This design was run with modified .lib files in place of the original ASAP7 PDK's. Gate delays, capacitances and power were changed (see the excerpt below), so these are not the results of the original ASAP7. The PDK's .lef, .gds and wire RC files are unchanged.

--- src/rtl/load_store_unit_if.sv ---
// rtl/load_store_unit_if.sv - req/gnt/rvalid data bus between the load/store unit and memory
`ifndef DATA_WIDTH
`define DATA_WIDTH 32
`endif

interface load_store_unit_if #(
    parameter int DATA_WIDTH = `DATA_WIDTH,
    parameter int ADDR_WIDTH = 32
);
    logic                  bus_req_o;
    logic                  bus_we_o;
    logic [ADDR_WIDTH-1:0] bus_addr_o;
    logic [3:0]            bus_be_o;
    logic [DATA_WIDTH-1:0] bus_wdata_o;
    logic                  bus_gnt_i;
    logic                  bus_rvalid_i;
    logic [DATA_WIDTH-1:0] bus_rdata_i;

    modport master (
        output bus_req_o, bus_we_o, bus_addr_o, bus_be_o, bus_wdata_o,
        input  bus_gnt_i, bus_rvalid_i, bus_rdata_i
    );

    modport slave (
        input  bus_req_o, bus_we_o, bus_addr_o, bus_be_o, bus_wdata_o,
        output bus_gnt_i, bus_rvalid_i, bus_rdata_i
    );
endinterface

--- src/rtl/load_store_unit.sv ---
// rtl/load_store_unit.sv - MEM-stage load/store unit: one op at a time on a req/gnt/rvalid bus
`ifndef DATA_WIDTH
`define DATA_WIDTH 32
`endif

module load_store_unit #(
    parameter int DATA_WIDTH = `DATA_WIDTH,
    parameter int ADDR_WIDTH = 32
) (
    input  logic                  clk_i,
    input  logic                  rst_ni,
    input  logic                  req_valid_i,
    input  logic                  is_store_i,
    input  logic [2:0]            funct3_i,
    input  logic [ADDR_WIDTH-1:0] addr_i,
    input  logic [DATA_WIDTH-1:0] wdata_i,
    output logic                  stall_o,
    output logic                  done_o,
    output logic                  fault_o,
    output logic [DATA_WIDTH-1:0] rdata_o,
    load_store_unit_if.master     bus
);
    typedef enum logic [1:0] {S_IDLE, S_REQ, S_WAIT, S_DONE} state_e;

    state_e                state_q, state_d;
    logic                  is_store_q, is_store_d;
    logic [2:0]            funct3_q, funct3_d;
    logic [1:0]            off_q, off_d;
    logic                  we_q, we_d;
    logic [ADDR_WIDTH-1:0] addr_q, addr_d;
    logic [3:0]            be_q, be_d;
    logic [DATA_WIDTH-1:0] wdata_q, wdata_d;
    logic [DATA_WIDTH-1:0] rdata_q, rdata_d;
    logic                  done_q, done_d;
    logic                  fault_q, fault_d;

    logic                  illegal, misaligned;
    logic [3:0]            be_dec;
    logic [DATA_WIDTH-1:0] wdata_dec;
    logic [DATA_WIDTH-1:0] lane, load_ext;

    // Decode of the incoming op; funct3[1:0] selects the access size for both loads and stores.
    always_comb begin
        illegal    = (funct3_i == 3'b011) || (funct3_i == 3'b110) || (funct3_i == 3'b111)
                   || (is_store_i && funct3_i[2]);
        misaligned = ((funct3_i[1:0] == 2'b01) && addr_i[0])
                   || ((funct3_i[1:0] == 2'b10) && (addr_i[1:0] != 2'b00));
        be_dec     = 4'b1111;
        wdata_dec  = wdata_i;
        case (funct3_i[1:0])
            2'b00: begin
                be_dec    = 4'b0001 << addr_i[1:0];
                wdata_dec = {4{wdata_i[7:0]}};
            end
            2'b01: begin
                be_dec    = addr_i[1] ? 4'b1100 : 4'b0011;
                wdata_dec = {2{wdata_i[15:0]}};
            end
            default: ;
        endcase
    end

    always_comb begin
        lane = bus.bus_rdata_i >> {off_q, 3'b000};
        case (funct3_q)
            3'b000:  load_ext = {{(DATA_WIDTH-8){lane[7]}}, lane[7:0]};
            3'b001:  load_ext = {{(DATA_WIDTH-16){lane[15]}}, lane[15:0]};
            3'b100:  load_ext = {{(DATA_WIDTH-8){1'b0}}, lane[7:0]};
            3'b101:  load_ext = {{(DATA_WIDTH-16){1'b0}}, lane[15:0]};
            default: load_ext = lane;
        endcase
    end

    always_comb begin
        state_d    = state_q;
        is_store_d = is_store_q;
        funct3_d   = funct3_q;
        off_d      = off_q;
        we_d       = we_q;
        addr_d     = addr_q;
        be_d       = be_q;
        wdata_d    = wdata_q;
        rdata_d    = '0;
        done_d     = 1'b0;
        fault_d    = 1'b0;
        case (state_q)
            S_IDLE: begin
                if (req_valid_i) begin
                    is_store_d = is_store_i;
                    funct3_d   = funct3_i;
                    off_d      = addr_i[1:0];
                    if (illegal || misaligned) begin
                        state_d = S_DONE;
                        done_d  = 1'b1;
                        fault_d = 1'b1;
                    end else begin
                        state_d = S_REQ;
                        we_d    = is_store_i;
                        addr_d  = {addr_i[ADDR_WIDTH-1:2], 2'b00};
                        be_d    = be_dec;
                        wdata_d = wdata_dec;
                    end
                end
            end
            S_REQ: begin
                if (bus.bus_gnt_i) state_d = S_WAIT;
            end
            S_WAIT: begin
                if (bus.bus_rvalid_i) begin
                    state_d = S_DONE;
                    done_d  = 1'b1;
                    rdata_d = is_store_q ? '0 : load_ext;
                end
            end
            S_DONE: state_d = S_IDLE;
            default: state_d = S_IDLE;
        endcase
    end

    always_ff @(posedge clk_i or negedge rst_ni) begin
        if (!rst_ni) begin
            state_q    <= S_IDLE;
            is_store_q <= 1'b0;
            funct3_q   <= 3'b000;
            off_q      <= 2'b00;
            we_q       <= 1'b0;
            addr_q     <= '0;
            be_q       <= 4'b0000;
            wdata_q    <= '0;
            rdata_q    <= '0;
            done_q     <= 1'b0;
            fault_q    <= 1'b0;
        end else begin
            state_q    <= state_d;
            is_store_q <= is_store_d;
            funct3_q   <= funct3_d;
            off_q      <= off_d;
            we_q       <= we_d;
            addr_q     <= addr_d;
            be_q       <= be_d;
            wdata_q    <= wdata_d;
            rdata_q    <= rdata_d;
            done_q     <= done_d;
            fault_q    <= fault_d;
        end
    end

    // Request comes straight from the state so an async reset drops it at once.
    assign bus.bus_req_o   = (state_q == S_REQ);
    assign bus.bus_we_o    = we_q;
    assign bus.bus_addr_o  = addr_q;
    assign bus.bus_be_o    = be_q;
    assign bus.bus_wdata_o = wdata_q;
    assign stall_o = ((state_q == S_IDLE) && req_valid_i) || (state_q == S_REQ) || (state_q == S_WAIT);
    assign done_o  = done_q;
    assign fault_o = fault_q;
    assign rdata_o = rdata_q;
endmodule
--- src/flat_wrapper.sv ---
// flat-port wrapper written by rule: the top's interface ports become plain ports
module load_store_unit_flat 
#(
    parameter int DATA_WIDTH = `DATA_WIDTH,
    parameter int ADDR_WIDTH = 32
)
  (clk_i, rst_ni, req_valid_i, is_store_i, funct3_i, addr_i, wdata_i, stall_o, done_o, fault_o, rdata_o, bus_bus_req_o, bus_bus_we_o, bus_bus_addr_o, bus_bus_be_o, bus_bus_wdata_o, bus_bus_gnt_i, bus_bus_rvalid_i, bus_bus_rdata_i);
  load_store_unit_if #(.DATA_WIDTH(DATA_WIDTH), .ADDR_WIDTH(ADDR_WIDTH)) bus_i ();
  input  logic clk_i;
  input  logic rst_ni;
  input  logic req_valid_i;
  input  logic is_store_i;
  input  logic [2:0] funct3_i;
  input  logic [ADDR_WIDTH-1:0] addr_i;
  input  logic [DATA_WIDTH-1:0] wdata_i;
  output logic stall_o;
  output logic done_o;
  output logic fault_o;
  output logic [DATA_WIDTH-1:0] rdata_o;
  output wire logic [$bits(bus_i.bus_req_o)-1:0] bus_bus_req_o;
  output wire logic [$bits(bus_i.bus_we_o)-1:0] bus_bus_we_o;
  output wire logic [$bits(bus_i.bus_addr_o)-1:0] bus_bus_addr_o;
  output wire logic [$bits(bus_i.bus_be_o)-1:0] bus_bus_be_o;
  output wire logic [$bits(bus_i.bus_wdata_o)-1:0] bus_bus_wdata_o;
  input wire logic [$bits(bus_i.bus_gnt_i)-1:0] bus_bus_gnt_i;
  input wire logic [$bits(bus_i.bus_rvalid_i)-1:0] bus_bus_rvalid_i;
  input wire logic [$bits(bus_i.bus_rdata_i)-1:0] bus_bus_rdata_i;
  assign bus_bus_req_o = bus_i.bus_req_o;
  assign bus_bus_we_o = bus_i.bus_we_o;
  assign bus_bus_addr_o = bus_i.bus_addr_o;
  assign bus_bus_be_o = bus_i.bus_be_o;
  assign bus_bus_wdata_o = bus_i.bus_wdata_o;
  assign bus_i.bus_gnt_i = bus_bus_gnt_i;
  assign bus_i.bus_rvalid_i = bus_bus_rvalid_i;
  assign bus_i.bus_rdata_i = bus_bus_rdata_i;
  load_store_unit #(.DATA_WIDTH(DATA_WIDTH), .ADDR_WIDTH(ADDR_WIDTH)) u_core (.clk_i(clk_i), .rst_ni(rst_ni), .req_valid_i(req_valid_i), .is_store_i(is_store_i), .funct3_i(funct3_i), .addr_i(addr_i), .wdata_i(wdata_i), .stall_o(stall_o), .done_o(done_o), .fault_o(fault_o), .rdata_o(rdata_o), .bus(bus_i));
endmodule
--- config.mk ---
export PLATFORM = asap7
export DESIGN_NAME = load_store_unit_flat
export DESIGN_NICKNAME = d
export VERILOG_FILES = /design/src/rtl/load_store_unit_if.sv /design/src/rtl/load_store_unit.sv /design/src/flat_wrapper.sv
export SDC_FILE = /design/constraint.sdc
export NUM_CORES = 1
export LEC_CHECK = 0
export ABC_AREA = 1
export ABC_CLOCK_PERIOD_IN_PS = 170
export BC_NLDM_LIB_FILES = /design/modified/asap7sc7p5t_AO_RVT_FF_nldm_211120.lib /design/modified/asap7sc7p5t_INVBUF_RVT_FF_nldm_220122.lib /design/modified/asap7sc7p5t_OA_RVT_FF_nldm_211120.lib /design/modified/asap7sc7p5t_SIMPLE_RVT_FF_nldm_211120.lib /design/modified/asap7sc7p5t_SEQ_RVT_FF_nldm_220123.lib
export BUFFER_PORTS_ARGS = -buffer_cell BUFx2_ASAP7_75t_R
export CAP_MARGIN = 20
export CORE_AREA = 0.8 0.8 15.6 15.8
export CORNER = BC
export DETAILED_ROUTE_END_ITERATION = 10
export DIE_AREA = 0 0 16.4 16.6
export GPL_ROUTABILITY_DRIVEN = 0
export PLACE_DENSITY = 0.73
export RECOVER_POWER = 25
export SLEW_MARGIN = 20
export SYNTH_ARGS = -nofsm -noshare
export SYNTH_HDL_FRONTEND = slang
export SYNTH_SLANG_ARGS = --single-unit
--- constraint.sdc ---
# times in ps, capacitances in fF
create_clock -name clk_i -period 170 [get_ports clk_i]
set_input_delay 8.5 -clock clk_i [delete_from_list [all_inputs] [get_ports clk_i]]
set_output_delay 8.5 -clock clk_i [all_outputs]
set_load 2 [all_outputs]
--- asap7_excerpts/config.mk ---
# Some lines of asap7/config.mk
# The design's config.mk overrides what is set with ?=.
export DONT_USE_CELLS          = *x1p*_ASAP7* *xp*_ASAP7*
export DONT_USE_CELLS          += SDF* ICG*
export PLACE_DENSITY ?= 0.60
export MIN_ROUTING_LAYER       ?= M2
export MIN_CLK_ROUTING_LAYER   ?= M4
export MAX_ROUTING_LAYER       ?= M7
--- asap7_excerpts/tech.lef ---
# Some lines of asap7/lef/asap7_tech_1x_201209.lef
LAYER M2
  TYPE ROUTING ;
  DIRECTION HORIZONTAL ;
  WIDTH 0.018 ;
  PITCH 0.045 0.036 ;
END M2
LAYER M3
  TYPE ROUTING ;
  DIRECTION VERTICAL ;
  PITCH 0.036 ;
  WIDTH 0.018 ;
END M3
LAYER M4
  TYPE ROUTING ;
  DIRECTION HORIZONTAL ;
  PITCH 0.048 ;
  WIDTH 0.024 ;
END M4
LAYER M5
  TYPE ROUTING ;
  DIRECTION VERTICAL ;
  PITCH 0.048 ;
  WIDTH 0.024 ;
END M5
LAYER M6
  TYPE ROUTING ;
  DIRECTION HORIZONTAL ;
  PITCH 0.064 ;
  WIDTH 0.032 ;
END M6
LAYER M7
  TYPE ROUTING ;
  DIRECTION VERTICAL ;
  PITCH 0.064 ;
  WIDTH 0.032 ;
  TYPE ROUTING ;
  DIRECTION VERTICAL ;
END M7
# Some lines of asap7/lef/asap7sc7p5t_28_R_1x_220121a.lef
SITE asap7sc7p5t
  CLASS CORE ;
  SIZE 0.054 BY 0.270 ;
END asap7sc7p5t
--- asap7_excerpts/setRC.tcl ---
# Some lines of asap7/setRC.tcl
# Resistance in kohm and capacitance in fF, per um of wire. Final timing uses extracted values instead.
set_layer_rc -layer M2 -resistance 4.62311E-02 -capacitance 1.84542E-01
set_layer_rc -layer M3 -resistance 3.63251E-02 -capacitance 1.53955E-01
set_layer_rc -layer M4 -resistance 2.03083E-02 -capacitance 1.89434E-01
set_layer_rc -layer M5 -resistance 1.93005E-02 -capacitance 1.71593E-01
set_layer_rc -layer M6 -resistance 1.18619E-02 -capacitance 1.76146E-01
set_layer_rc -layer M7 -resistance 1.25311E-02 -capacitance 1.47030E-01
set_wire_rc -signal -resistance 3.23151E-02 -capacitance 1.73323E-01
set_wire_rc -clock -resistance 5.13971E-02 -capacitance 1.44549E-01
--- asap7_excerpts/modified/cells.lib ---
/* modified .lib: these are not the original PDK's values */
/* An excerpt, not the whole library; the values are the modified ones that the flow read. It holds,
   for a selection of cell families, the type with the most instances after synthesis (run 1). It
   also covers part of the worst setup path after synthesis (run 1). Some of that path's arcs have
   their delay table, with only the index points near the path's slews and loads. Further tables are
   examples, with their first few index points only. All files have the units and conditions of the
   first. Everything else is left out. */
/* /design/modified/asap7sc7p5t_AO_RVT_FF_nldm_211120.lib (modified) */
library (asap7sc7p5t_AO_RVT_FF_nldm_211120) {
  delay_model : table_lookup;
  capacitive_load_unit (1,ff);
  leakage_power_unit : "1pW";
  time_unit : "1ps";
  voltage_unit : "1V";
  input_threshold_pct_fall : 50;
  input_threshold_pct_rise : 50;
  nom_voltage : 0.77;
  output_threshold_pct_fall : 50;
  output_threshold_pct_rise : 50;
  slew_lower_threshold_pct_fall : 10;
  slew_lower_threshold_pct_rise : 10;
  slew_upper_threshold_pct_fall : 90;
  slew_upper_threshold_pct_rise : 90;
  lu_table_template (delay_template_7x7_x1) {
    variable_1 : input_net_transition;
    variable_2 : total_output_net_capacitance;
  }
  cell (AO21x1_ASAP7_75t_R) {
    area : 0.08748;
    leakage_power () {
      value : 104.159;
    }
    pin (Y) {
      direction : output;
      function : "(A1 * A2) + (B)";
      max_capacitance : 46.08;
      timing () {
        related_pin : "A1";
        timing_sense : positive_unate;
        timing_type : combinational;
        cell_rise (delay_template_7x7_x1) {
          index_1 ("5, 10, 20");
          index_2 ("0.72, 1.44");
          values ( \
            "15.0127, 17.7822", \
            "16.0817, 18.8557", \
            "17.8515, 20.6763" \
          );
        }
      }
    }
    pin (A1) {
      direction : input;
      capacitance : 0.477406;
      rise_capacitance : 0.477406;
      fall_capacitance : 0.47093;
    }
    pin (A2) {
      direction : input;
      capacitance : 0.488313;
      rise_capacitance : 0.488313;
      fall_capacitance : 0.488181;
    }
    pin (B) {
      direction : input;
      capacitance : 0.488537;
      rise_capacitance : 0.48265;
      fall_capacitance : 0.488537;
    }
  }
}
/* /design/modified/asap7sc7p5t_INVBUF_RVT_FF_nldm_220122.lib (modified) */
library (asap7sc7p5t_INVBUF_RVT_FF_nldm_211120) {
  lu_table_template (delay_template_7x7_x1) {
    variable_1 : input_net_transition;
    variable_2 : total_output_net_capacitance;
  }
  cell (BUFx2_ASAP7_75t_R) {
    area : 0.0729;
    leakage_power () {
      value : 103.505;
    }
    pin (Y) {
      direction : output;
      function : "A";
      max_capacitance : 92.16;
    }
    pin (A) {
      direction : input;
      capacitance : 0.484715;
      rise_capacitance : 0.484715;
      fall_capacitance : 0.484433;
    }
  }
  cell (BUFx4f_ASAP7_75t_R) {
    area : 0.11664;
    pin (Y) {
      direction : output;
      function : "A";
      max_capacitance : 184.32;
      timing () {
        related_pin : "A";
        timing_sense : positive_unate;
        timing_type : combinational;
        cell_fall (delay_template_7x7_x1) {
          index_1 ("5, 10, 20");
          index_2 ("2.88, 5.76, 11.52");
          values ( \
            "14.101, 16.5068, 20.6589", \
            "15.9558, 18.3676, 22.5119", \
            "19.3224, 21.6858, 25.8467" \
          );
        }
      }
    }
    pin (A) {
      direction : input;
      capacitance : 0.915558;
      rise_capacitance : 0.915558;
      fall_capacitance : 0.915088;
    }
  }
  cell (INVx1_ASAP7_75t_R) {
    area : 0.04374;
    leakage_power () {
      value : 45.6627;
    }
    pin (Y) {
      direction : output;
      function : "!A";
      max_capacitance : 46.08;
    }
    pin (A) {
      direction : input;
      capacitance : 0.492276;
      rise_capacitance : 0.492248;
      fall_capacitance : 0.492276;
    }
  }
  cell (INVx4_ASAP7_75t_R) {
    area : 0.08748;
    pin (Y) {
      direction : output;
      function : "!A";
      max_capacitance : 184.32;
      timing () {
        related_pin : "A";
        timing_sense : negative_unate;
        timing_type : combinational;
        cell_fall (delay_template_7x7_x1) {
          index_1 ("10, 20, 40, 80");
          index_2 ("5.76, 11.52");
          values ( \
            "7.20417, 10.3872", \
            "9.14883, 13.1375", \
            "11.7054, 17.0285", \
            "14.7705, 21.8151" \
          );
        }
      }
    }
    pin (A) {
      direction : input;
      capacitance : 1.86718;
      rise_capacitance : 1.86718;
      fall_capacitance : 1.86452;
    }
  }
}
/* /design/modified/asap7sc7p5t_OA_RVT_FF_nldm_211120.lib (modified) */
library (asap7sc7p5t_OA_RVT_FF_nldm_211120) {
  lu_table_template (delay_template_7x7_x1) {
    variable_1 : input_net_transition;
    variable_2 : total_output_net_capacitance;
  }
  power_lut_template (power_template_7x7_x1) {
    variable_1 : input_transition_time;
    variable_2 : total_output_net_capacitance;
  }
  cell (OAI21x1_ASAP7_75t_R) {
    area : 0.11664;
    leakage_power () {
      value : 138.278;
    }
    pin (Y) {
      direction : output;
      function : "(!A1 * !A2) + (!B)";
      max_capacitance : 46.08;
      timing () {
        related_pin : "A2";
        timing_sense : negative_unate;
        timing_type : combinational;
        cell_rise (delay_template_7x7_x1) {
          index_1 ("10, 20");
          index_2 ("0.72, 1.44");
          values ( \
            "8.35709, 10.1664", \
            "10.0912, 12.1579" \
          );
        }
      }
      internal_power () {
        related_pin : "B";
        when : "(!A1 * A2)";
        rise_power (power_template_7x7_x1) {
          index_1 ("5, 10, 20");
          index_2 ("0.72, 1.44, 2.88");
          values ( \
            "0.443848, 0.45243, 0.464366", \
            "0.433566, 0.438744, 0.449687", \
            "0.433688, 0.437619, 0.441713" \
          );
        }
      }
    }
    pin (A1) {
      direction : input;
      capacitance : 0.954192;
      rise_capacitance : 0.954192;
      fall_capacitance : 0.943188;
    }
    pin (A2) {
      direction : input;
      capacitance : 0.830768;
      rise_capacitance : 0.82976;
      fall_capacitance : 0.830768;
    }
    pin (B) {
      direction : input;
      capacitance : 1.06175;
      rise_capacitance : 1.06127;
      fall_capacitance : 1.06175;
    }
  }
}
/* /design/modified/asap7sc7p5t_SIMPLE_RVT_FF_nldm_211120.lib (modified) */
library (asap7sc7p5t_SIMPLE_RVT_FF_nldm_250407) {
  lu_table_template (delay_template_7x7) {
    variable_1 : input_net_transition;
    variable_2 : total_output_net_capacitance;
  }
  power_lut_template (power_template_7x7) {
    variable_1 : input_transition_time;
    variable_2 : total_output_net_capacitance;
  }
  cell (AND3x1_ASAP7_75t_R) {
    area : 0.08748;
    cell_leakage_power : 74.7995;
    leakage_power () {
      value : 74.7995;
    }
    pin (Y) {
      direction : output;
      function : "(A * B * C)";
      max_capacitance : 46.08;
      timing () {
        related_pin : "A";
        timing_sense : positive_unate;
        timing_type : combinational;
        cell_rise (delay_template_7x7) {
          index_1 ("5, 10, 20");
          index_2 ("0.72, 1.44");
          values ( \
            "12.8275, 14.9123", \
            "13.8502, 15.9234", \
            "15.8773, 17.9614" \
          );
        }
      }
    }
    pin (A) {
      direction : input;
      capacitance : 0.646789;
      rise_capacitance : 0.645898;
      fall_capacitance : 0.646789;
    }
    pin (B) {
      direction : input;
      capacitance : 0.606323;
      rise_capacitance : 0.606323;
      fall_capacitance : 0.595263;
    }
    pin (C) {
      direction : input;
      capacitance : 0.638963;
      rise_capacitance : 0.638963;
      fall_capacitance : 0.627143;
    }
  }
  cell (NAND2x1_ASAP7_75t_R) {
    area : 0.08748;
    cell_leakage_power : 65.7205;
    leakage_power () {
      value : 65.7205;
    }
    pin (Y) {
      direction : output;
      function : "(!A) + (!B)";
      max_capacitance : 46.08;
      timing () {
        related_pin : "A";
        timing_sense : negative_unate;
        timing_type : combinational;
        cell_rise (delay_template_7x7) {
          index_1 ("20, 40, 80, 160");
          index_2 ("0.72, 1.44");
          values ( \
            "8.72895, 10.4305", \
            "11.7097, 13.8965", \
            "16.0652, 18.9337", \
            "22.667, 26.474" \
          );
        }
      }
      internal_power () {
        related_pin : "B";
        rise_power (power_template_7x7) {
          index_1 ("5, 10");
          index_2 ("0.72, 1.44");
          values ( \
            "0.209784, 0.229361", \
            "0.191335, 0.208321" \
          );
        }
      }
    }
    pin (A) {
      direction : input;
      capacitance : 0.884764;
      rise_capacitance : 0.884764;
      fall_capacitance : 0.857154;
    }
    pin (B) {
      direction : input;
      capacitance : 0.886051;
      rise_capacitance : 0.884731;
      fall_capacitance : 0.886051;
    }
  }
  cell (NOR2x1_ASAP7_75t_R) {
    area : 0.08748;
    cell_leakage_power : 33.9459;
    leakage_power () {
      value : 33.9459;
    }
    pin (Y) {
      direction : output;
      function : "(!A * !B)";
      max_capacitance : 46.08;
      timing () {
        related_pin : "B";
        timing_sense : negative_unate;
        timing_type : combinational;
        cell_fall (delay_template_7x7) {
          index_1 ("5, 10, 20");
          index_2 ("2.88, 5.76");
          values ( \
            "9.40185, 15.146", \
            "10.6923, 16.4729", \
            "13.2688, 19.1346" \
          );
        }
      }
    }
    pin (A) {
      direction : input;
      capacitance : 0.838869;
      rise_capacitance : 0.810618;
      fall_capacitance : 0.838869;
    }
    pin (B) {
      direction : input;
      capacitance : 0.850226;
      rise_capacitance : 0.850226;
      fall_capacitance : 0.848717;
    }
  }
  cell (OR3x1_ASAP7_75t_R) {
    area : 0.08748;
    cell_leakage_power : 55.3331;
    leakage_power () {
      value : 55.3331;
    }
    pin (Y) {
      direction : output;
      function : "(A) + (B) + (C)";
      max_capacitance : 46.08;
      timing () {
        related_pin : "A";
        timing_sense : positive_unate;
        timing_type : combinational;
        cell_rise (delay_template_7x7) {
          index_1 ("5, 10");
          index_2 ("0.72, 1.44, 2.88");
          values ( \
            "11.8828, 14.3587, 18.9993", \
            "13.5567, 16.0357, 20.6853" \
          );
        }
      }
    }
    pin (A) {
      direction : input;
      capacitance : 0.490271;
      rise_capacitance : 0.490271;
      fall_capacitance : 0.48935;
    }
    pin (B) {
      direction : input;
      capacitance : 0.45989;
      rise_capacitance : 0.451095;
      fall_capacitance : 0.45989;
    }
    pin (C) {
      direction : input;
      capacitance : 0.484701;
      rise_capacitance : 0.474872;
      fall_capacitance : 0.484701;
    }
  }
  cell (TIEHIx1_ASAP7_75t_R) {
    area : 0.04374;
    cell_leakage_power : 1.15025;
    leakage_power () {
      value : 1.15025;
    }
    pin (H) {
      direction : output;
      function : "1";
    }
  }
}
/* /design/modified/asap7sc7p5t_SEQ_RVT_FF_nldm_220123.lib (modified) */
library (asap7sc7p5t_SEQ_RVT_FF_nldm_220123) {
  lu_table_template (delay_template_7x7) {
    variable_1 : input_net_transition;
    variable_2 : total_output_net_capacitance;
  }
  power_lut_template (passive_power_template_7x1) {
    variable_1 : input_transition_time;
  }
  cell (DFFASRHQNx1_ASAP7_75t_R) {
    area : 0.37908;
    leakage_power () {
      value : 226.898;
    }
    pin (QN) {
      direction : output;
      function : "IQN";
      max_capacitance : 46.08;
      timing () {
        related_pin : "CLK";
        timing_sense : non_unate;
        timing_type : rising_edge;
        cell_fall (delay_template_7x7) {
          index_1 ("5, 10");
          index_2 ("1.44, 2.88, 5.76, 11.52");
          values ( \
            "51.3597, 59.3809, 71.6152, 91.3456", \
            "53.3119, 61.334, 73.5646, 93.2943" \
          );
        }
      }
    }
    pin (CLK) {
      direction : input;
      capacitance : 0.382396;
      rise_capacitance : 0.382396;
      fall_capacitance : 0.382248;
      internal_power () {
        when : "(!D * !RESETN * !SETN * !QN)";
        rise_power (passive_power_template_7x1) {
          index_1 ("5, 10, 20");
          values ( \
            "0.24084, 0.237355, 0.23398" \
          );
        }
      }
    }
    pin (D) {
      direction : input;
      capacitance : 0.473806;
      rise_capacitance : 0.473806;
      fall_capacitance : 0.471588;
    }
    pin (RESETN) {
      direction : input;
      capacitance : 0.610211;
      rise_capacitance : 0.610211;
      fall_capacitance : 0.60823;
    }
    pin (SETN) {
      direction : input;
      capacitance : 0.88499;
      rise_capacitance : 0.883204;
      fall_capacitance : 0.88499;
    }
    ff (IQN,IQNN) {
      clear : "!SETN";
      clocked_on : "CLK";
      next_state : "!D";
      preset : "!RESETN";
    }
  }
}
The following results are with the modified .lib, not the original.
Word-level counts from Yosys, hierarchy flattened
Index checks and enable logic that the tools add are counted.
{ "classes": {"eq_ne": 14, "shifts": 2, "mux": 17, "bitwise": 1, "reduce_logical": 18} }
{ "ops": {"columns": ["operator", "n"], "rows": [
  ["one-hot mux 32 bit (4 select lines)", 1],
  ["two-way mux 32 bit", 3],
  ["one-hot mux 32 bit (2 select lines)", 1],
  ["right shift 32 x 5 -> 32 bit", 1],
  ["equality test 3 bit, second input constant", 4],
  ["two-way mux 2 bit", 4],
  ["one-hot mux 2 bit (4 select lines)", 1],
  ["one-hot mux 4 bit (2 select lines)", 1],
  ["logical OR 1 bit", 7],
  ["equality test 2 bit, second input constant", 3],
  ["AND reduction 3 bit", 2],
  ["equality test 2 x 1 -> 1 bit, second input constant", 2],
  ["logical AND 1 bit", 4],
  ["zero test 2 bit", 2],
  ["two-way mux 1 bit", 4],
  ["two-way mux 4 bit", 1],
  ["!= test 2 bit, second input constant", 2],
  ["<< shifter 1 x 2 -> 4 bit, first input constant", 1],
  ["equality test 3 x 1 -> 1 bit, second input constant", 1],
  ["equality test 3 x 2 -> 1 bit, second input constant", 1],
  ["zero test 3 bit", 1],
  ["!= test 2 x 1 -> 1 bit, second input constant", 1],
  ["one-hot mux 1 bit (2 select lines)", 1],
  ["AND reduction 2 bit", 1],
  ["other kinds (2)", 2]
]} }
{ "word_totals": {"ff_bits": 109, "output_inout_bits": 105, "word_cells": 63} }

Depth between registers and ports, before layout
Gate-level depths: netlist (run 1).
{ "depth": {"depth_word": 8, "ltp_mapped": 9, "mapped_depth_nobuf": 7} }

Worst setup path before layout (run 1)
No wires, ideal clock.
{ "synth_timing": {"path_kind": "flip-flop to flip-flop", "start": "reg u_core.state_q[1]", "end": "reg u_core.addr_q[10], in the netlist u_core.bus.bus_addr_o[10]", "setup_time_ps": 19.3, "t_arrival_ps": 152.2, "required_time_ps": 150.7, "setup_slack_ps": -1.4, "stages_incl_launch_ff": 7, "path_cell_list": "DFFASRHQNx1 > NAND2x1 > NOR2x1 > NAND2x2 > INVx4 > BUFx4f > OAI21x1"} }
{ "synth_via": {"elab_chain_cells": 2} }
{ "synth_rtl": {"columns": ["element", "line", "rtl"], "rows": [
  ["start, declared", "load_store_unit.sv:25", "state_e state_q, state_d;"],
  ["start signal, assigned", "load_store_unit.sv:134", "state_q <= state_d;"],
  ["zero test 2 bit", "load_store_unit.sv:86", "case (state_q)"],
  ["AND reduction 3 bit (no source line)", null, null],
  ["end signal, assigned", "load_store_unit.sv:139", "addr_q <= addr_d;"],
  ["end, declared", "load_store_unit.sv:30", "logic [ADDR_WIDTH-1:0] addr_q, addr_d;"]
]} }
Every way passes these cells.
A chain may end at the register's enable or synchronous reset.

Final worst setup path (run 1)
{ "layout_timing": {"start": "reg u_core.state_q[0]", "end": "out stall_o"} }
{ "layout_via": {"elab_chain_cells": 4, "word_cells_on_any_way": 6, "cone_classes": "eq/ne (2); reduce/logical (4)"} }
{ "layout_rtl": {"columns": ["element", "line", "rtl"], "rows": [
  ["zero test 2 bit", "load_store_unit.sv:154", "assign stall_o = ((state_q == S_IDLE) && req_valid_i) || (state_q == S_REQ) || (state_q == S_WAIT);"],
  ["logical AND 1 bit", "load_store_unit.sv:154", null],
  ["logical OR 1 bit", "load_store_unit.sv:154", null],
  ["logical OR 1 bit (*)", "load_store_unit.sv:154", null],
  ["end, declared", "flat_wrapper.sv:16", "output logic stall_o;"]
]} }
Every way passes the cells marked *; elsewhere a longest branch is shown, timed or not.

Cells and area after synthesis (run 1), for the excerpt's cell types
{ "synth_cell_usage": {"columns": ["cell", "n", "area_um2"], "rows": [
  ["NAND2x1", 208, 18.196],
  ["INVx1", 152, 6.648],
  ["DFFASRHQNx1", 109, 41.320],
  ["OAI21x1", 97, 11.314],
  ["NOR2x1", 30, 2.624],
  ["AO21x1", 16, 1.400],
  ["AND3x1", 12, 1.050],
  ["BUFx2", 11, 0.802],
  ["BUFx4f", 6, 0.700],
  ["INVx4", 1, 0.087],
  ["OR3x1", 1, 0.087],
  ["TIEHIx1", 1, 0.044],
  ["types not in the excerpt (14)", 91, 11.824],
  ["all cells", 735, 96.097]
]} }

Cell delays on the worst setup path before layout (run 1)
No wires, ideal clock.
{ "synth_path_start": {"path_kind": "flip-flop to flip-flop", "launch_clock_arrival_ps": 0.0} }
{ "synth_path_arcs": {"columns": ["cell", "pins", "edge_in_out", "input_transition_ps", "load_fF", "cell_delay_ps"], "rows": [
  ["DFFASRHQNx1", "CLK -> QN", "rise -> fall", 0.0, 3.95, 62.0],
  ["NAND2x1", "A -> Y", "fall -> rise", 40.5, 1.34, 13.7],
  ["NOR2x1", "B -> Y", "rise -> fall", 14.9, 5.55, 17.3],
  ["NAND2x2", "A -> Y", "fall -> rise", 26.9, 7.06, 16.1],
  ["INVx4", "A -> Y", "rise -> fall", 21.0, 10.16, 12.4],
  ["BUFx4f", "A -> Y", "fall -> fall", 15.8, 8.31, 22.1],
  ["OAI21x1", "A2 -> Y", "fall -> rise", 15.2, 0.47, 8.6]
]} }
{ "synth_path_end": {"t_arrival_ps": 152.2, "required_time_ps": 150.7, "setup_slack_ps": -1.4} }

The following results are with the modified .lib, not the original.
==> impl_metrics.tcl, run 1 <==
set metrics [dict create \
    regArea_um2 41.3 \
    grt_pass1_wl_um 3710 \
    drt-initial-drc-count 114 \
    critPathLaunchType "flip-flop" \
    h-tree-depth 3 \
    cap_violations 0 \
    dpl_cell_area_um2 119 \
    cts_tree "built" \
    required_ps 162 \
    fillerInstances 961 \
    antenna_cells 0 \
    p_leak_uw 0.0977 \
    detailedPlace.worstSlack_ps -0.111 \
    coreArea_um2 219 \
    rows 55 \
    crit_start "u_core.state_q[0]" \
    period_minus_slack_ps 202 \
    synth.distinct_cells 26 \
    worstMarginPinSlew_ps 138 \
    firstDrtPassIters 4 \
    root_buffer "BUFx4" \
    grt_use_total_pct 10.5 \
    yosysWarnings 1 \
    grt_max_degree 43 \
    synth.yosys.seq_area_share_pct 43.0 \
    endpoint_kind "output port" \
    start_util_pct 43.9 \
    pin_count 210 \
    stdcell_area_um2 155 \
    violations "setup timing" \
    antenna_left 0 \
    final.setup_skew_ps 4.49 \
    die_h_um 16.6 \
    overflow 0 \
    cts.sink_count 109 \
    routed_wirelength_um 2780 \
    vias 8914 \
    path_class "reg -> out" \
    ir_worst_vdd_uv 8980 \
    ys_ff_latch 109 \
    crit_arrival_ps 194 \
    areaGrowthSynthToFinish_pct 60.9 \
    rsz0062_at_grt "yes" \
    hold_path.class "in -> reg" \
    dp_hpwl_um 1530 \
    drive_above_1_share_pct 47.7 \
    holdCritStartpoint "bus_bus_rdata_i[28]" \
    port_buffers 207 \
    setup_viol 92 \
    fin_crit_sh_pct 119 \
    clk_pin_slew_ps 24 \
    synthCells 735 \
    max_freq_mhz 4950 \
    crit_fanout 3 \
    grt_pass1_vias 7940 \
    cts-buffers-inserted 9 \
    cts_buffer_depth 2 \
    vias_per_cell 5.75 \
    multiInputGateArea_um2 44.8 \
    relSlewSlack_pct 57.0 \
    die_w_um 16.4 \
    powerDensity_nw_per_um2 29400 \
    hold_viol_final 0 \
    fin_ws_ps -32.1 \
    die_area_um2 272 \
    final_nets 1541 \
    synth_area_per_cell_um2 0.131 \
    finalMaxSlewViolations 0 \
    clock_latency_ps 54 \
    routedWlPerCell_um 1.79 \
    run_status "finished, violations left" \
    synth_area_um2 96.1 \
    rr_startpoint "u_core.state_q[0]" \
    drc 0 \
]
-- where the power goes --
part | switching [uW] | total [uW] | internal (uW)
combinational | 1630 | 2870 | 1240
sequential | 212 | 1220 | 1000
clock | 294 | 453 | 159
total | 2140 | 4540 | 2410
-- cell families (layout without fill, tap and decap cells) --
family	count (synthesis)	count (layout)	synth area share (%)
compound gates	116	116	13.6
simple gates	295	299	30.4
flops	109	109	43.0
other cells	2	111	0.0910
buf+inv	213	806	12.9
-- routing by layer --
| metal | routed length, um | up-vias | GRT usage (%) |
|---|---|---|---|
| M2 | 865 | 4695 | 21.1 |
| M7 | 0 | - | 0 |
| M4 | 292 | 138 | 3.56 |
| M5 | 118 | 0 | 3.03 |
| M3 | 1500 | 628 | 23.2 |
| M1 | - | 3453 | - |
| M6 | 0 | 0 | 0 |
-- synth_stat cells, drive strengths merged --
master     count  share of area, %
INV          176               8.4
NAND3         39               6.9
BUF           37               4.5
AND3          12               1.1
TIELO          1             0.046
OR3            1             0.091
DFFASRHQN    109                43
OA21           1              0.11
AOI21          1              0.12
NOR2          31               2.9
AO21          16               1.5
NAND2        210                19
OAI21         97                12
TIEHI          1             0.046
AND2           2              0.18
OAI22          1              0.15
-- through the flow --
stage	hold WS [ps]	std cells	util [%]	setup TNS, ps	power, uW
floorplan	-13.0	844	-	0	2970
global placement	11.7	1155	54.2	0	3530
detailed placement	11.6	1155	54.2	-0.111	3550
CTS	-30.6	1417	63.8	-418	4170
global route	0.151	1551	70.6	-2030	4730
finish	2.39	1551	70.6	-1499	4540
-- critical path, stage by stage (launching register included) --
cell and delay, ps:
DFFASRHQNx1 62, INVx1 11, BUFx3 18, AND2x4 11
OR3x1 21, BUFx3 16
-- state kept, by name, indices dropped and copies added (netlist names), 2 cells and up --
| signal | cells |
|---|---|
| u_core.bus.bus_addr_o | 30 |
| u_core.bus.bus_be_o | 4 |
| u_core.bus.bus_wdata_o | 32 |
| u_core.funct3_q | 3 |
| u_core.off_q | 2 |
| u_core.rdata_o | 32 |
| u_core.state_q | 2 |
-- timing repair --
item	in CTS	in global routing
pin swaps	2	47
gates resized for setup	14	79
gates cloned	3	15
hold buffers	238	101
setup buffers	5	20
setup endpoints to repair	26	99
endpoints found under the hold margin	218	59
-- placed cells by master, fill, tap and decap left out, drive strengths merged --
master and count:
TIELO 2, BUF 621, AND2 2, DFFASRHQN 109, TIEHI 109, OAI21 97, AO21 16, AND3 12
NAND2 210, NOR2 31, OR3 1, OA21 1, CKINVDC 3, OAI22 1, AOI21 1, INV 182
NAND3 43
-- final cells by class --
cell class	count	area share, %
timing repair buffer	611	32.1
multi-input combinational	415	29.0
sequential	109	26.7
inverter	176	5.27
tie	111	3.14
tap	110	2.07
clock inverter	6	0.783
clock buffer	10	0.745
timing repair inverter	3	0.217
-- worst paths after layout --
kind | cells past startpoint | slack [ps] | endpoint
setup / recovery | 5 | -32 | stall_o
hold / removal | 9 | 2 | u_core.rdata_o[12]
setup reg to reg | 9 | -28 | u_core.bus.bus_addr_o[29]
hold reg to reg | 1 | 44 | u_core.bus.bus_addr_o[10]
max in group asynchronous | 5 | 110 | u_core.bus.bus_wdata_o[1]
min in group asynchronous | 5 | 9 | u_core.bus.bus_wdata_o[10]
Note: power is estimated with default switching activity, not from simulation.
==> run 2, diff against run 1 <==
--- a/config.mk
+++ b/config.mk
@@ -10,12 +10,11 @@
 export BC_NLDM_LIB_FILES = /design/modified/asap7sc7p5t_AO_RVT_FF_nldm_211120.lib /design/modified/asap7sc7p5t_INVBUF_RVT_FF_nldm_220122.lib /design/modified/asap7sc7p5t_OA_RVT_FF_nldm_211120.lib /design/modified/asap7sc7p5t_SIMPLE_RVT_FF_nldm_211120.lib /design/modified/asap7sc7p5t_SEQ_RVT_FF_nldm_220123.lib
 export BUFFER_PORTS_ARGS = -buffer_cell BUFx2_ASAP7_75t_R
 export CAP_MARGIN = 20
-export CORE_AREA = 0.8 0.8 15.6 15.8
+export CORE_AREA = 0.8 0.8 17.5 17.7
 export CORNER = BC
 export DETAILED_ROUTE_END_ITERATION = 10
-export DIE_AREA = 0 0 16.4 16.6
+export DIE_AREA = 0 0 18.3 18.5
 export GPL_ROUTABILITY_DRIVEN = 0
-export PLACE_DENSITY = 0.73
 export RECOVER_POWER = 25
 export SLEW_MARGIN = 20
 export SYNTH_ARGS = -nofsm -noshare
The following results are with the modified .lib, not the original.
==> run 2 against run 1 <==
The run still ends with setup timing unresolved. Total power decreased by 3.8%. Maximum frequency down 0.43%. Combinational power fell by 6%. Clock skew shrank 1.3 ps. Die area grew 24%. Clock power down 1%. Hold slack worse by 0.10 ps. Count of clock-buffer cells in the layout increased by 1. Sequential power about the same. Largest power group unchanged. Highest routed layer unchanged.
==> impl_metrics.tcl, run 2 (synthesis gave the netlist of run 1 again) <==
set metrics [dict create \
    die_w_um 18.3 \
    fin_crit_sh_pct 119 \
    die_h_um 18.5 \
    hold_path.class "in -> reg" \
    r2r_slack_ps -7 \
    vias_per_cell 5.56 \
    firstDrtPassIters 3 \
    finalMaxSlewViolations 0 \
    rr_endpoint "u_core.bus.bus_wdata_o[24]" \
    antenna_cells 0 \
    pin_count 210 \
    fillerInstances 1390 \
    fin_ws_ps -32.9 \
    overflow 0 \
    path_delay_family "flip-flops" \
    cpPeakStageDelay_ps 59 \
    coreArea_um2 279 \
    holdPathStages 6 \
    grtUsagem4_pct 3.11 \
    routedWlPerCell_um 1.66 \
    h-tree-depth 3 \
    rows 62 \
    r2r_cells 8 \
    die_area_um2 339 \
    top_usage_layer "M2" \
    endpoint_kind "output port" \
    crit_arrival_ps 194 \
    powerDensity_nw_per_um2 28500 \
    hold_viol_final 0 \
    clock_latency_ps 54 \
    areaGrowthSynthToFinish_pct 59.2 \
    grt_use_total_pct 8.34 \
    cts.sink_count 109 \
    start_util_pct 34.4 \
    cap_violations 0 \
    port_buffers 207 \
    drive_above_1_share_pct 46.7 \
    layout_common_cells "BUFx2, NAND2x1, INVx1" \
    grt_pass1_vias 7924 \
    drc 0 \
    critPathLaunchType "flip-flop" \
    cts-buffers-inserted 9 \
    cpMostUsedCell "BUFx3" \
    rsz0062_at_grt "yes" \
    dp_hpwl_um 1610 \
    clk_pin_slew_ps 23 \
    required_ps 162 \
    hold_end "u_core.bus.bus_wdata_o[0]" \
    crit_slowest_cell "DFFASRHQNx1" \
    final_nets 1546 \
    antenna_left 0 \
    holdCritStartpoint "wdata_i[0]" \
    grt_pass1_wl_um 3680 \
    period_minus_slack_ps 203 \
    p_leak_uw 0.0950 \
    use_m3_pct 17.2 \
    grt_max_degree 35 \
    setup_viol 59 \
    drt-initial-drc-count 101 \
    relSlewSlack_pct 74.5 \
    path_buf_inv 3 \
    root_buffer "BUFx4" \
    rr_startpoint "u_core.state_q[0]" \
    gr-usage-m2_pct 17.8 \
    detailedPlace.worstSlack_ps -0.721 \
    final.setup_skew_ps 3.20 \
    finalSetupTns_ps -269 \
    crit_fanout 2 \
    cts_buffer_depth 2 \
    layout_commonest_cell "BUFx2" \
    holdWs_ps 2.28 \
    vias 8726 \
    worstMarginPinSlew_ps 81.6 \
    ir_worst_vdd_uv 16800 \
    path_class "reg -> out" \
    path_cells "BUFx3, BUFx6f, AND2x4, OR3x1, BUFx3" \
    violations "setup timing" \
    cts_tree "built" \
    run_status "finished, violations left" \
    routed_wirelength_um 2610 \
    max_freq_mhz 4930 \
]
-- run 2: worst max-delay path by stage --
stage / startpoint / endpoint / slack, ps / cells past startpoint
after floorplan: u_core.off_q[0] / u_core.rdata_o[21] / 3 / 9
after detailed placement: u_core.off_q[0] / u_core.rdata_o[21] / -0.7 / 7
final: u_core.state_q[1] / stall_o / -33 / 5
after global placement: u_core.off_q[0] / u_core.rdata_o[21] / 0.7 / 7
after global routing: u_core.state_q[1] / stall_o / -42 / 5
after CTS: u_core.state_q[0] / stall_o / -37 / 5
-- run 2: where the power goes --
group          internal (uW)  leakage [uW]  total (uW)  switching [uW]
clock network            172       0.00166         448             276
logic                   1170        0.0790        2710            1530
registers               1000        0.0144        1210             208
total                   2350        0.0950        4370            2020
-- run 2: final cells by class --
| class | count | area [um^2] | area share, % |
|---|---|---|---|
| Clock inverter | 4 | 0.583 | 0.381 |
| Inverter | 176 | 8.15 | 5.33 |
| Clock buffer | 11 | 1.33 | 0.867 |
| Tap cell | 124 | 3.62 | 2.36 |
| Timing Repair inverter | 2 | 0.219 | 0.143 |
| Tie cell | 111 | 4.86 | 3.17 |
| Sequential cell | 109 | 41.3 | 27.0 |
| Multi-Input combinational cell | 414 | 43.6 | 28.5 |
| Timing Repair Buffer | 618 | 49.4 | 32.3 |
-- run 2: layer usage --
metal  routed length, um  vias up
M1                     -     3460
M2                   958     4677
M3                  1330      471
M4                   217      118
M5                   101        0
M6                     0        0
M7                     0        -
-- run 2: worst reg2reg max path: stages, from the launching register on --
cell and delay [ps]:
DFFASRHQNx1 62, NAND2x1 13, NOR2x2 9, BUFx6f 14, NAND2x2 17, BUFx6f 21
BUFx12f 14, NAND2x1 8, OAI21x1 5
-- run 2: through the flow --
step                      utilization, %  area [um^2]  std cells  power (uW)
after floorplan                        -          101        844        2970
after global placement              42.5          119       1167        3540
after detailed placement            42.5          119       1167        3550
after CTS                           49.9          139       1430        4170
after global routing                54.8          153       1569        4590
final                               54.8          153       1569        4370
-- run 2: repair_timing --
item | 4_1_cts | 5_1_grt
hold endpoints to repair | 134 | 61
cloned | 1 | 18
hold buffers | 240 | 109
setup endpoints to repair | 26 | 98
setup buffers | 7 | 13
resized for setup | 11 | 62
pin swaps | 3 | 6
==> run 3, diff against run 2 <==
--- a/config.mk
+++ b/config.mk
@@ -10,12 +10,13 @@
 export BC_NLDM_LIB_FILES = /design/modified/asap7sc7p5t_AO_RVT_FF_nldm_211120.lib /design/modified/asap7sc7p5t_INVBUF_RVT_FF_nldm_220122.lib /design/modified/asap7sc7p5t_OA_RVT_FF_nldm_211120.lib /design/modified/asap7sc7p5t_SIMPLE_RVT_FF_nldm_211120.lib /design/modified/asap7sc7p5t_SEQ_RVT_FF_nldm_220123.lib
 export BUFFER_PORTS_ARGS = -buffer_cell BUFx2_ASAP7_75t_R
 export CAP_MARGIN = 20
-export CORE_AREA = 0.8 0.8 17.5 17.7
+export CORE_AREA = 1 1 17.7 17.9
 export CORNER = BC
 export DETAILED_ROUTE_END_ITERATION = 10
-export DIE_AREA = 0 0 18.3 18.5
+export DIE_AREA = 0 0 18.7 18.9
 export GPL_ROUTABILITY_DRIVEN = 0
 export RECOVER_POWER = 25
+export REMOVE_ABC_BUFFERS = 1
 export SLEW_MARGIN = 20
 export SYNTH_ARGS = -nofsm -noshare
 export SYNTH_HDL_FRONTEND = slang
The following results are with the modified .lib, not the original.
==> run 3 against run 2 <==
Combinational power grew 5%. First-iteration DRC count grew 35%. Sequential cell count is the same. Total power grew 4.1%. Sequential share of layout area shrank 0.48 points. Utilization grew 1.2 points. Clock power grew 9.4%. Final cell count grew 0.57%. Die area grew 4.4%. Count of clock-buffer cells in the layout grew 2. The run still ends with setup timing unresolved. Via count grew 0.11%. Hold slack lost 0.55 ps.
==> impl_metrics.tcl, run 3 (synthesis gave the netlist of run 1 again) <==
set metrics [dict create \
    routed_wirelength_um 2660 \
    drt-initial-drc-count 136 \
    antenna_left 0 \
    grt_pass1_vias 7831 \
    finalMaxSlewViolations 0 \
    endpoint_kind "output port" \
    start_util_pct 34.5 \
    grtUsagem4_pct 1.98 \
    p_leak_uw 0.0989 \
    antenna_cells 0 \
    worstMarginPinSlew_ps 101 \
    firstDrtPassIters 4 \
    grt_use_total_pct 8.08 \
    run_status "finished, violations left" \
    rows 62 \
    cts.sink_count 109 \
    rr_startpoint "u_core.state_q[0]" \
    setup_viol 69 \
    finalSetupTns_ps -684 \
    pin_count 210 \
    die_h_um 18.9 \
    gr-usage-m2_pct 16.8 \
    grt_max_degree 35 \
    period_minus_slack_ps 206 \
    die_w_um 18.7 \
    grt_pass1_wl_um 3710 \
    dp_hpwl_um 1640 \
    violations "setup timing" \
    crit_slowest_cell "DFFASRHQNx1" \
    endpoint "stall_o" \
    worst-path-stages 5 \
    crit_start "u_core.state_q[0]" \
    fin_crit_sh_pct 121 \
    final.setup_skew_ps 4.28 \
    layout_commonest_cell "BUFx2" \
    cpMostUsedCell "BUFx3" \
    use_m3_pct 17.2 \
    path_cells "INVx1, BUFx3, AND2x4, OR3x1, BUFx3" \
    cpPeakStageDelay_ps 63 \
    layout_common_cells "BUFx2, NAND2x1, INVx1" \
    fin_ws_ps -36.0 \
    overflow 0 \
    crit_fanout 3 \
    final_nets 1554 \
    vias 8736 \
    cts-buffers-inserted 9 \
    port_buffers 207 \
    routedWlPerCell_um 1.69 \
    required_ps 162 \
    r2r_cells 8 \
    cts_tree "built" \
    root_buffer "BUFx4" \
    drc 0 \
    clock_latency_ps 54 \
    detailedPlace.worstSlack_ps -2.69 \
    relSlewSlack_pct 68.5 \
    rr_endpoint "u_core.bus.bus_addr_o[15]" \
    coreArea_um2 278 \
    vias_per_cell 5.54 \
    r2r_slack_ps -20 \
    ir_worst_vdd_uv 12700 \
    hold_path.class "in -> reg" \
    max_freq_mhz 4850 \
    rsz0062_at_grt "yes" \
    areaGrowthSynthToFinish_pct 62.1 \
    path_class "reg -> out" \
    h-tree-depth 3 \
    powerDensity_nw_per_um2 29200 \
    cap_violations 0 \
    clk_pin_slew_ps 24 \
    critPathLaunchType "flip-flop" \
    crit_arrival_ps 197 \
    fillerInstances 1414 \
    drive_above_1_share_pct 48.2 \
    hold_viol_final 0 \
    die_area_um2 353 \
    cts_buffer_depth 2 \
    path_buf_inv 3 \
    path_delay_family "flip-flops" \
    top_usage_layer "M3" \
]
[run 3: cell count changes in the layout (fill, tap and decap cells not counted), moves of 8 or more]
cell / previous run / this run
BUFx2: 556 / 566
BUFx6f: 24 / 16
NAND2x2: 2 / 20
BUFx12f: 11 / 19
NAND2x1: 208 / 190
[run 3: cell type report]
cell class	instances	area (um^2)	area share, %
clock buffers	13	1.63	1.05
clock inverters	3	0.306	0.197
inverters	176	8.15	5.23
multi-input cells	415	44.8	28.8
flip-flops and latches	109	41.3	26.5
well taps	124	3.62	2.32
tie cells	111	4.86	3.12
repair buffers	625	50.8	32.6
repair inverters	2	0.233	0.150
[run 3: what timing repair did]
item                                    CTS  global route
pin swaps                                 2            11
endpoints found under the setup margin   26           101
cloned                                    2            16
resized for setup                        11            84
setup buffers                             5            16
hold buffers                            239           118
hold endpoints to repair                161            73
[run 3: worst min-delay path by stage]
stage                        startpoint  slack [ps]  cells after the start                        end
floorplan                        rst_ni         -13                      0  u_core.bus.bus_addr_o[10]
global placement                 rst_ni          17                      1  u_core.bus.bus_wdata_o[2]
detailed placement               rst_ni          18                      1  u_core.bus.bus_wdata_o[2]
CTS                  bus_bus_rdata_i[9]         -32                      5          u_core.rdata_o[1]
global route        bus_bus_rdata_i[16]        0.03                      9          u_core.rdata_o[8]
finish              bus_bus_rdata_i[16]           2                      9          u_core.rdata_o[8]
[run 3: worst min-delay path, delay by kind of cell]
| kind | cells | cell delay (ps) |
|---|---|---|
| buf+inv | 4 | 42 |
| simple gates | 5 | 23 |
[run 3: where the power goes]
group          internal (uW)  switching, uW
registers               1000            210
clock network            209            281
logic                   1250           1590
[run 3: per-stage QoR]
step | utilization [%] | power, uW | hold WS (ps) | std cells | instance area [um^2]
2_1_floorplan | - | 2830 | -13.0 | 807 | 96.6
3_3_place_gp | 42.7 | 3550 | 16.9 | 1169 | 119
3_5_place_dp | 42.7 | 3560 | 17.7 | 1169 | 119
4_1_cts | 50.2 | 4250 | -31.8 | 1430 | 140
5_1_grt | 55.9 | 4760 | 0.0275 | 1578 | 156
6_report | 55.9 | 4550 | 1.74 | 1578 | 156
[run 3: routing by layer]
metal / share of wire (%) / routed length (um)
M4: 8.1 / 216
M2: 35 / 927
M3: 52 / 1380
M6: 0 / 0
M5: 5.3 / 141
M7: 0 / 0
